## src/rtl/sr_latch_write_ctrl_if.sv

```systemverilog
// Write-request / latch-drive bundle between the controller and its SR latch.
// master: controller side (drives s, r, busy, ack, err); slave: requester + latch.
interface sr_latch_write_ctrl_if;
  logic req;
  logic d;
  logic q_fb;
  logic q_bar_fb;
  logic s;
  logic r;
  logic busy;
  logic ack;
  logic err;

  modport master (
    input  req,
    input  d,
    input  q_fb,
    input  q_bar_fb,
    output s,
    output r,
    output busy,
    output ack,
    output err
  );

  modport slave (
    output req,
    output d,
    output q_fb,
    output q_bar_fb,
    input  s,
    input  r,
    input  busy,
    input  ack,
    input  err
  );
endinterface

```

## src/rtl/sr_latch_write_ctrl.sv

```systemverilog
// Clocked writer for a cross-coupled NOR SR latch: pulse, settle, verify, retry.
// Ports: clk, reset (sync, active-high); wr_io carries req/d/q_fb/q_bar_fb in, s/r/busy/ack/err out.
module sr_latch_write_ctrl #(
  parameter int PULSE_CYCLES  = 2,
  parameter int SETTLE_CYCLES = 1,
  parameter int MAX_RETRY     = 2
) (
  input  logic                  clk,
  input  logic                  reset,
  sr_latch_write_ctrl_if.master wr_io
);

  localparam int CMAX = (PULSE_CYCLES > SETTLE_CYCLES) ?
                        PULSE_CYCLES : SETTLE_CYCLES;
  localparam int CW   = (CMAX > 1) ? $clog2(CMAX) : 1;
  localparam int RW   = (MAX_RETRY > 0) ? $clog2(MAX_RETRY + 1) : 1;

  localparam logic [CW-1:0] P_LAST = CW'(PULSE_CYCLES - 1);
  localparam logic [CW-1:0] S_LAST = CW'(SETTLE_CYCLES - 1);
  localparam logic [RW-1:0] R_LAST = RW'(MAX_RETRY);

  typedef enum logic [1:0] {
    IDLE,
    PULSE,
    SETTLE
  } state_e;

  state_e        state_q, state_d;
  logic [CW-1:0] cnt_q, cnt_d;
  logic [RW-1:0] rty_q, rty_d;
  logic          dv_q, dv_d;
  logic          s_q, s_d;
  logic          r_q, r_d;
  logic          busy_q, busy_d;
  logic          ack_q, ack_d;
  logic          err_q, err_d;
  logic          pass;

  // 00 and 11 readbacks never match, so invalid latch states fail.
  assign pass = (wr_io.q_fb == dv_q) &&
                (wr_io.q_bar_fb == ~dv_q);

  always_ff @(posedge clk) begin
    if (reset) begin
      state_q <= IDLE;
      cnt_q   <= '0;
      rty_q   <= '0;
      dv_q    <= 1'b0;
      s_q     <= 1'b0;
      r_q     <= 1'b0;
      busy_q  <= 1'b0;
      ack_q   <= 1'b0;
      err_q   <= 1'b0;
    end else begin
      state_q <= state_d;
      cnt_q   <= cnt_d;
      rty_q   <= rty_d;
      dv_q    <= dv_d;
      s_q     <= s_d;
      r_q     <= r_d;
      busy_q  <= busy_d;
      ack_q   <= ack_d;
      err_q   <= err_d;
    end
  end

  // s_d/r_d are only ever set together as a complementary pair.
  always_comb begin
    state_d = state_q;
    cnt_d   = cnt_q;
    rty_d   = rty_q;
    dv_d    = dv_q;
    s_d     = 1'b0;
    r_d     = 1'b0;
    busy_d  = busy_q;
    ack_d   = 1'b0;
    err_d   = err_q;
    unique case (state_q)
      IDLE: begin
        busy_d = 1'b0;
        if (wr_io.req) begin
          dv_d    = wr_io.d;
          rty_d   = '0;
          cnt_d   = '0;
          err_d   = 1'b0;
          busy_d  = 1'b1;
          s_d     = wr_io.d;
          r_d     = ~wr_io.d;
          state_d = PULSE;
        end
      end
      PULSE: begin
        if (cnt_q == P_LAST) begin
          cnt_d   = '0;
          state_d = SETTLE;
        end else begin
          cnt_d = cnt_q + 1'b1;
          s_d   = dv_q;
          r_d   = ~dv_q;
        end
      end
      SETTLE: begin
        if (cnt_q != S_LAST) begin
          cnt_d = cnt_q + 1'b1;
        end else begin
          cnt_d = '0;
          if (pass) begin
            ack_d   = 1'b1;
            err_d   = 1'b0;
            busy_d  = 1'b0;
            state_d = IDLE;
          end else if (rty_q == R_LAST) begin
            ack_d   = 1'b1;
            err_d   = 1'b1;
            busy_d  = 1'b0;
            state_d = IDLE;
          end else begin
            rty_d   = rty_q + 1'b1;
            s_d     = dv_q;
            r_d     = ~dv_q;
            state_d = PULSE;
          end
        end
      end
      default: begin
        state_d = IDLE;
        busy_d  = 1'b0;
      end
    endcase
  end

  assign wr_io.s    = s_q;
  assign wr_io.r    = r_q;
  assign wr_io.busy = busy_q;
  assign wr_io.ack  = ack_q;
  assign wr_io.err  = err_q;

endmodule

```

## src/flat_wrapper.sv

```systemverilog
// flat-port wrapper written by rule: the top's interface ports become plain ports
module sr_latch_write_ctrl_flat 
#(
  parameter int PULSE_CYCLES  = 2,
  parameter int SETTLE_CYCLES = 1,
  parameter int MAX_RETRY     = 2
)
  (clk, reset, wr_io_req, wr_io_d, wr_io_q_fb, wr_io_q_bar_fb, wr_io_s, wr_io_r, wr_io_busy, wr_io_ack, wr_io_err);
  sr_latch_write_ctrl_if wr_io_i ();
  input  logic clk;
  input  logic reset;
  input wire logic [$bits(wr_io_i.req)-1:0] wr_io_req;
  input wire logic [$bits(wr_io_i.d)-1:0] wr_io_d;
  input wire logic [$bits(wr_io_i.q_fb)-1:0] wr_io_q_fb;
  input wire logic [$bits(wr_io_i.q_bar_fb)-1:0] wr_io_q_bar_fb;
  output wire logic [$bits(wr_io_i.s)-1:0] wr_io_s;
  output wire logic [$bits(wr_io_i.r)-1:0] wr_io_r;
  output wire logic [$bits(wr_io_i.busy)-1:0] wr_io_busy;
  output wire logic [$bits(wr_io_i.ack)-1:0] wr_io_ack;
  output wire logic [$bits(wr_io_i.err)-1:0] wr_io_err;
  assign wr_io_i.req = wr_io_req;
  assign wr_io_i.d = wr_io_d;
  assign wr_io_i.q_fb = wr_io_q_fb;
  assign wr_io_i.q_bar_fb = wr_io_q_bar_fb;
  assign wr_io_s = wr_io_i.s;
  assign wr_io_r = wr_io_i.r;
  assign wr_io_busy = wr_io_i.busy;
  assign wr_io_ack = wr_io_i.ack;
  assign wr_io_err = wr_io_i.err;
  sr_latch_write_ctrl #(.PULSE_CYCLES(PULSE_CYCLES), .SETTLE_CYCLES(SETTLE_CYCLES), .MAX_RETRY(MAX_RETRY)) u_core (.clk(clk), .reset(reset), .wr_io(wr_io_i));
endmodule
```

## config.mk

```make
export PLATFORM = asap7
export DESIGN_NAME = sr_latch_write_ctrl_flat
export DESIGN_NICKNAME = d
export VERILOG_FILES = /design/src/rtl/sr_latch_write_ctrl_if.sv /design/src/rtl/sr_latch_write_ctrl.sv /design/src/flat_wrapper.sv
export SDC_FILE = /design/constraint.sdc
export NUM_CORES = 1
export LEC_CHECK = 0
export ABC_AREA = 1
export ABC_CLOCK_PERIOD_IN_PS = 250
export BUFFER_PORTS_ARGS = -buffer_cell BUFx2_ASAP7_75t_R
export CAP_MARGIN = 20
export CORE_AREA = 1.2 1.2 5.8 6
export CORNER = TC
export CTS_CLUSTER_DIAMETER = 20
export DETAILED_ROUTE_END_ITERATION = 8
export DIE_AREA = 0 0 7 7.2
export PLACE_DENSITY = 0.7
export SLEW_MARGIN = 5
export SYNTH_ARGS = -nofsm -noshare
export SYNTH_HDL_FRONTEND = slang
export SYNTH_SLANG_ARGS = --single-unit
export TNS_END_PERCENT = 10
```

## constraint.sdc

```tcl
# times in ps, capacitances in fF
create_clock -name clk -period 250 [get_ports clk]
set_input_delay 25 -clock clk [delete_from_list [all_inputs] [get_ports clk]]
set_output_delay 25 -clock clk [all_outputs]
set_load 10 [all_outputs]
```

==> results.cfg, run 1 <==
[logic_synthesis]
synth_top_area_share = 0.323
seq_area_frac_synth = 0.323
synth.area.top_cells = DFFHQNx1 (32%), AOI21x1 (13%), OAI21x1 (9.4%)
synth_compound_area_frac = 0.279
synth-simple-area-share = 0.291
synthArstFlopShare = 0
syn_area_per_cell_um2 = 0.115
yosysMostFrequentCell = INVx1
synth_xor_area_frac = 0
syn_area_um2 = 9.93
syn_nets = 92
synth_ff_type = DFFHQNx1
synthCells = 86
ys_top_cells_by_count = INVx1 (21), AOI21x1 (11), DFFHQNx1 (11)
synth-seq-cells = 11
synth_fa_ha_area_frac = 0
yosysUniqueCellTypes = 18
yosys_warnings = 1
synth_comb_area_leader = simple AND/OR/NAND/NOR gates
synth_area_leader_cell = DFFHQNx1

[worst_hold_path]
hold_class = input pin to register
hold_depth = 2

[layout]
num_antenna_cells = 0
seqCellArea_um2 = 3.21
utilization = 0.583
drive_above_1_share = 0.265
fillers = 132
syn_to_final_growth_pct = 22.2
fin_nets = 109
multiInputGateArea_um2 = 5.66

[setup_path]
cp_cell_sequence = AND2x2 > AOI22x1 > NAND2x1 > INVx1 > AOI21x1 > NOR2x2
crit_slowest_cell = DFFHQNx1
startpoint_type = register
r2r-start = u_core.state_q[1]
critPathKind = register to register
cp.required_ps = 280
endpoint = u_core.wr_io.err
reg2reg_depth = 6
worst-path-max-fanout = 5
reg2reg_setup_slack_ps = 31
cp_num_cells = 6
cp_num_buf_inv = 1
crit_path_start = u_core.state_q[1]
arrival_ps = 249
slowest_delay_ps = 73
setup.worst_path.end_class = register
reg2reg_to = u_core.wr_io.err
critPathTopFamily = flip-flops

[die]
io_pins = 11
dieArea_um2 = 50.4
initial_core_util = 0.477
coreArea_um2 = 20.8
placementRows = 17
die_w_um = 7
die_h_um = 7.20

[timing]
setup_violations = 0
tightest_slew_ps = 59.8
post-route-period-util = 0.877
slew_headroom = 0.813
finalHoldViolCount = 0
fin_crit_ps = 219
setup_slack_ps = 30.8
fin_tns_setup_ps = 0
timing.hold.ws_ps = 2.70
finalClockSkew_ps = 2.28
rsz0062_at_grt = no
finalMaxSlewViolations = 0
fmax_ghz = 4.56

[power_and_ir_drop]
power_uw = 146
leakagePower_nw = 9.46
ir_drop_mv = 3.32
p_per_area_mw_per_mm2 = 12100

[cts]
cts_hold_buf = 0
cts_resized = 0
htreeDepth = 1
cts_sinks = 11
clk_path_buf_depth = 2
cts_buffers = 3
postCtsSetupBuffers = 0
insertion_delay_ps = 41
cts.reportedPaths.clkPinSlew_ps = 21
cts_tree = built
root_buffer = BUFx2

[route]
dr.pass1.iters = 2
viasPerCell = 5.21
totalWireLength_um = 163
final_antenna_net_count = 0
wl_per_cell_um = 1.20
wirelength_m2_um = 61
wl_m3_um = 79
drc_errors = 0
m4RoutedLength_um = 12
vias = 708
drt_iter0_drc = 15

[placement]
port-buffer-count = 10
hpwl_um = 140
gp_congestion = 0.475
dpl_worst_slack_ps = 29.8

[grt]
grt_pass1_vias = 696
grt_max_degree = 7
grtUsageTotal = 0.0454
grt_overflow = 0
grt_pass1_wl_um = 277

[outcome]
status = finished clean

[flow_run]
drv_cap = 0
## state kept, by name (all words and copies together), names as in the netlist
| register | cells |
|---|---|
| u_core.rty_q | 2 |
| u_core.state_q | 2 |
| u_core.cnt_q | 1 |
| u_core.dv_q | 1 |
| u_core.wr_io.ack | 1 |
| u_core.wr_io.busy | 1 |
| u_core.wr_io.err | 1 |
| u_core.wr_io.r | 1 |
| u_core.wr_io.s | 1 |
## layout make-up
cell class | count | area share
repair buffers | 13 | 0.0817
well taps | 34 | 0.0817
inverters | 22 | 0.0817
flip-flops and latches | 11 | 0.264
multi-input cells | 52 | 0.466
clock buffers | 4 | 0.0240
## stage by stage
step / area (um2) / cells
2_1_floorplan: 9.93 / 86
6_report: 12.1 / 136
4_1_cts: 12.1 / 136
3_3_place_gp: 11.8 / 132
5_1_grt: 12.1 / 136
3_5_place_dp: 11.8 / 132
## worst min-delay path by stage
stage | startpoint | endpoint
after global routing | reset | u_core.wr_io.busy
after CTS | reset | u_core.cnt_q
after global placement | reset | u_core.rty_q[1]
after detailed placement | reset | u_core.cnt_q
final | reset | u_core.cnt_q
after floorplan | wr_io_d | u_core.wr_io.s
## cell families after synthesis
group	after synthesis
flops	11
simple gates	28
compound gates	24
buf+inv	23
## power breakdown
| group | switching (mW) | total [mW] | internal, mW |
|---|---|---|---|
| clock network | 0.0180 | 0.0342 | 0.0162 |
| registers | 0.00236 | 0.0604 | 0.0581 |
| logic | 0.0356 | 0.0518 | 0.0162 |
| total | 0.0560 | 0.146 | 0.0905 |
## layout by cell type (no fill, tap or decap), drive strengths merged, types with 2 or more instances in the layout
cell,count
AND2,3
AND3,5
AOI21,11
BUF,17
DFFHQN,11
INV,22
NAND2,10
NAND3,4
NOR2,4
OA21,2
OAI21,8
## routing by layer
metal	vias to the layer above	GRT usage	part of all wire
M1	304	-	-
M5	0	0.0355	0.061
M3	33	0.0883	0.48
M4	10	0.0180	0.074
M2	361	0.0826	0.37
M7	-	0	0
M6	0	0	0
No activity file was read; power rests on OpenSTA's default activity.
==> run 2: changes to the inputs <==
- PLACE_DENSITY: 0.7 -> 0.78
- SLEW_MARGIN: 5 -> unset
==> run 2 against run 1 <==
  * Maximum frequency decreased by 1.7%
  * Clock power is 1% lower
  * Sequential power increased by 0.7%
  * Non-clock buffer count stayed put
  * Sequential share of layout area did not move
  * Clock skew up 0.59 ps
  * Cell area did not move
  * Clock-buffer cell count is the same
  * Global-route usage down 0.25 points
  * Flip-flop and latch count did not move
==> results.cfg, run 2 (synthesized netlist as in run 1, its figures left out) <==
[placement]
dpl_worst_slack_ps = 26.1
port-buffer-count = 10
dpl_cell_area_um2 = 11.8
gp_congestion = 0.470
hpwl_um = 134

[setup_path]
worst-path-max-fanout = 5
startpoint_type = register
setup.worst_path.end_class = register
reg2reg_depth = 7
cp.required_ps = 279
arrival_ps = 252
critPathKind = register to register

[layout]
top_regs = u_core.rty_q (2), u_core.state_q (2)
syn_to_final_growth_pct = 22.2
drive_above_1_share = 0.265
num_antenna_cells = 0
final_cell_area_um2 = 12.1
layout_commonest_cell = INVx1
final_cell_mix = INVx1 (21), BUFx2 (14), AOI21x1 (11), DFFHQNx1 (11), NAND2x1 (10)
fin_nets = 109
utilization = 0.583

[timing]
slew_headroom = 0.815
tightest_slew_ps = 59.3
post-route-period-util = 0.892
fmax_ghz = 4.48
fin_tns_setup_ps = 0
finalMaxSlewViolations = 0
rsz0062_at_grt = no
finalClockSkew_ps = 2.87
fin_crit_ps = 223
setup_slack_ps = 26.9
finalHoldViolCount = 0
setup_violations = 0

[die]
io_pins = 11
placementRows = 17
die_h_um = 7.20
die_w_um = 7
coreArea_um2 = 20.8
dieArea_um2 = 50.4
initial_core_util = 0.477

[outcome]
status = finished clean

[cts]
cts_tree = built
cts_resized = 0
cts_hold_buf = 0
cts_buffers = 3
cts.reportedPaths.clkPinSlew_ps = 22
htreeDepth = 1
root_buffer = BUFx2
clk_path_buf_depth = 2
insertion_delay_ps = 41
cts_sinks = 11
postCtsSetupBuffers = 0

[route]
final_antenna_net_count = 0
viasPerCell = 4.96
drc_errors = 0
wl_per_cell_um = 1.15
dr.pass1.iters = 3
drt_iter0_drc = 14
vias = 674
totalWireLength_um = 156

[power_and_ir_drop]
p_per_area_mw_per_mm2 = 12000
leakagePower_nw = 9.46
power_uw = 146
ir_drop_mv = 2.92

[grt]
grt.busiest_layer = M3
grt_overflow = 0
grt_max_degree = 7
grtUsagem4 = 0.0147
m2_usage = 0.0816
grt_pass1_wl_um = 268
grtUsageTotal = 0.0429
grt_use_m3 = 0.0857
grt_pass1_vias = 686

[flow_run]
drv_cap = 0

[worst_hold_path]
hold_class = input pin to register
hold_depth = 2
[run 2: cell counts in the layout (fill, tap and decap cells not counted)]
Identical to the previous run, type by type.
[run 2: layer usage]
layer,wire [um],part of all wire
M7,0,0
M5,9,0.058
M6,0,0
M4,8,0.051
M3,76,0.49
M2,62,0.40
[run 2: where the power goes]
part	internal, mW	switching, mW	total [mW]
Combinational	0.0162	0.0350	0.0512
Sequential	0.0581	0.00273	0.0608
Clock	0.0162	0.0176	0.0338
[run 2: worst paths after layout]
path	from	endpoint	slack, ps
max	u_core.state_q[0]	u_core.wr_io.err	27
min	reset	u_core.wr_io.busy	3
max reg2reg	u_core.state_q[0]	u_core.wr_io.err	27
min reg2reg	u_core.wr_io.busy	u_core.wr_io.busy	63
[run 2: final cells by class]
type	count	area (um2)
repair buffers	13	0.991
flip-flops and latches	11	3.21
fillers	121	8.69
clock buffers	4	0.292
well taps	34	0.991
multi-input cells	52	5.66
inverters	22	0.991
[run 2: worst max-delay path: stages (launching register included)]
cell      delay, ps
DFFHQNx1         71
INVx3            22
NOR2x2           19
AOI22x1          39
NAND2x1          20
INVx1            14
AOI21x1          14
NOR2x2           10
[run 2: stage by stage]
stage	std cells	hold WS [ps]
2_1_floorplan	86	34.4
3_3_place_gp	132	50.2
3_5_place_dp	132	50.7
4_1_cts	136	3.59
5_1_grt	136	3.22
6_report	136	3.19
==> run 3: changes to the inputs <==
- ABC_CLOCK_PERIOD_IN_PS: 250 -> 180
- CORE_AREA: 1.2 1.2 5.8 6 -> 1 1 5.6 5.8
- DIE_AREA: 0 0 7 7.2 -> 0 0 6.6 6.8
- PLACE_DENSITY: 0.78 -> 0.81
- clock period: 250 -> 180 ps (I/O delays scaled with it)
==> run 3 against run 2 <==
  * The flow now finishes with violations (setup timing)
  * Sequential power grew 38%
  * First-iteration DRC count shrank 64%
  * Worst setup slack lost 41 ps
==> results.cfg, run 3 (synthesized netlist as in run 1, its figures left out) <==
[placement]
gp_congestion = 0.476
port-buffer-count = 10
hpwl_um = 144
dpl_worst_slack_ps = -19.9

[outcome]
status = finished with violations
violations = setup timing

[cts]
insertion_delay_ps = 41
root_buffer = BUFx2
cts_buffers = 3
cts_hold_buf = 0
clk_path_buf_depth = 2
cts_tree = built
htreeDepth = 1
cts_sinks = 11
cts.reportedPaths.clkPinSlew_ps = 22

[route]
totalWireLength_um = 169
final_antenna_net_count = 0
viasPerCell = 5.03
wl_per_cell_um = 1.11
drc_errors = 0
vias = 764
drt_iter0_drc = 5
dr.pass1.iters = 2

[die]
die_h_um = 6.80
initial_core_util = 0.477
placementRows = 17
coreArea_um2 = 20.8
die_w_um = 6.60
dieArea_um2 = 44.9
io_pins = 11

[power_and_ir_drop]
ir_drop_mv = 4.21
leakagePower_nw = 12.1
p_per_area_mw_per_mm2 = 16100
power_uw = 220

[layout]
num_antenna_cells = 0
drive_above_1_share = 0.381
fillers = 117
final_cell_mix = INVx1 (21), BUFx3 (18), BUFx2 (14)
top_regs = u_core.rty_q (2), u_core.state_q (2)
layout_commonest_cell = INVx1
syn_to_final_growth_pct = 37.6
fin_nets = 125

[timing]
setup_slack_ps = -14.3
finalClockSkew_ps = 2.23
post-route-period-util = 1.08
slew_headroom = 0.843
fmax_ghz = 5.15
setup_violations = 10
finalMaxSlewViolations = 0
rsz0062_at_grt = yes
fin_tns_setup_ps = -101
tightest_slew_ps = 50.2
fin_crit_ps = 194
finalHoldViolCount = 0
timing.hold.ws_ps = 0.902

[setup_path]
critPathKind = register to register
arrival_ps = 232
startpoint_type = register
crit_path_start = u_core.state_q[1]
worst-path-max-fanout = 5
setup.worst_path.end_class = register
r2r-start = u_core.state_q[1]
cp.required_ps = 217

[worst_hold_path]
worstHoldStart = wr_io_d
hold_class = input pin to register

[grt]
grtUsageTotal = 0.0551
grt_pass1_vias = 786
grt_pass1_wl_um = 303
grt_overflow = 0
grt_max_degree = 7

[flow_run]
drv_cap = 0
run 3: path summary, 6_finish.rpt:
path | slack [ps] | endpoint | cells past startpoint
max | -14 | u_core.dv_q | 3
min | 0.9 | u_core.wr_io.s | 3
max reg2reg | -14 | u_core.dv_q | 3
min reg2reg | 63 | u_core.wr_io.busy | 3
run 3: what timing repair did:
| item | 4_1_cts | 5_1_grt |
|---|---|---|
| resized for setup | 1 | 0 |
| pin swaps | 3 | 2 |
| setup buffers | 1 | 0 |
| setup endpoints to repair | 8 | 10 |
run 3: critical path, stage by stage (launching register included):
cell      delay, ps
DFFHQNx1         69
INVx1            30
OR4x2            52
OA211x2          38
run 3: through the flow:
stage,cell area [um2],utilization,cells
after CTS,13.7,0.656,152
after floorplan,9.94,-,86
after global placement,13.2,0.635,147
after global routing,13.7,0.656,152
after detailed placement,13.2,0.635,147
final,13.7,0.656,152
run 3: layer usage:
layer,vias up,track usage,share of wire,wire length (um)
M7,-,0,0,0
M6,0,0,0,0
M5,0,0.0251,0.030,5
M4,5,0.0219,0.071,12
M3,25,0.116,0.54,91
M2,398,0.105,0.36,60
M1,336,-,-,-
run 3: area by class of cell:
cell class	instances	area, um2	share of cell area
inverter	22	0.991	0.0726
sequential	11	3.22	0.236
clock buffer	4	0.292	0.0213
multi-input combinational	52	5.72	0.418
timing repair buffer	29	2.45	0.179
tap	34	0.991	0.0726
run 3: where the power goes:
group	internal (mW)	switching, mW	leakage [nW]
clock network	0.0225	0.0258	0.273
logic	0.0346	0.0527	9.35
registers	0.0809	0.00312	2.51
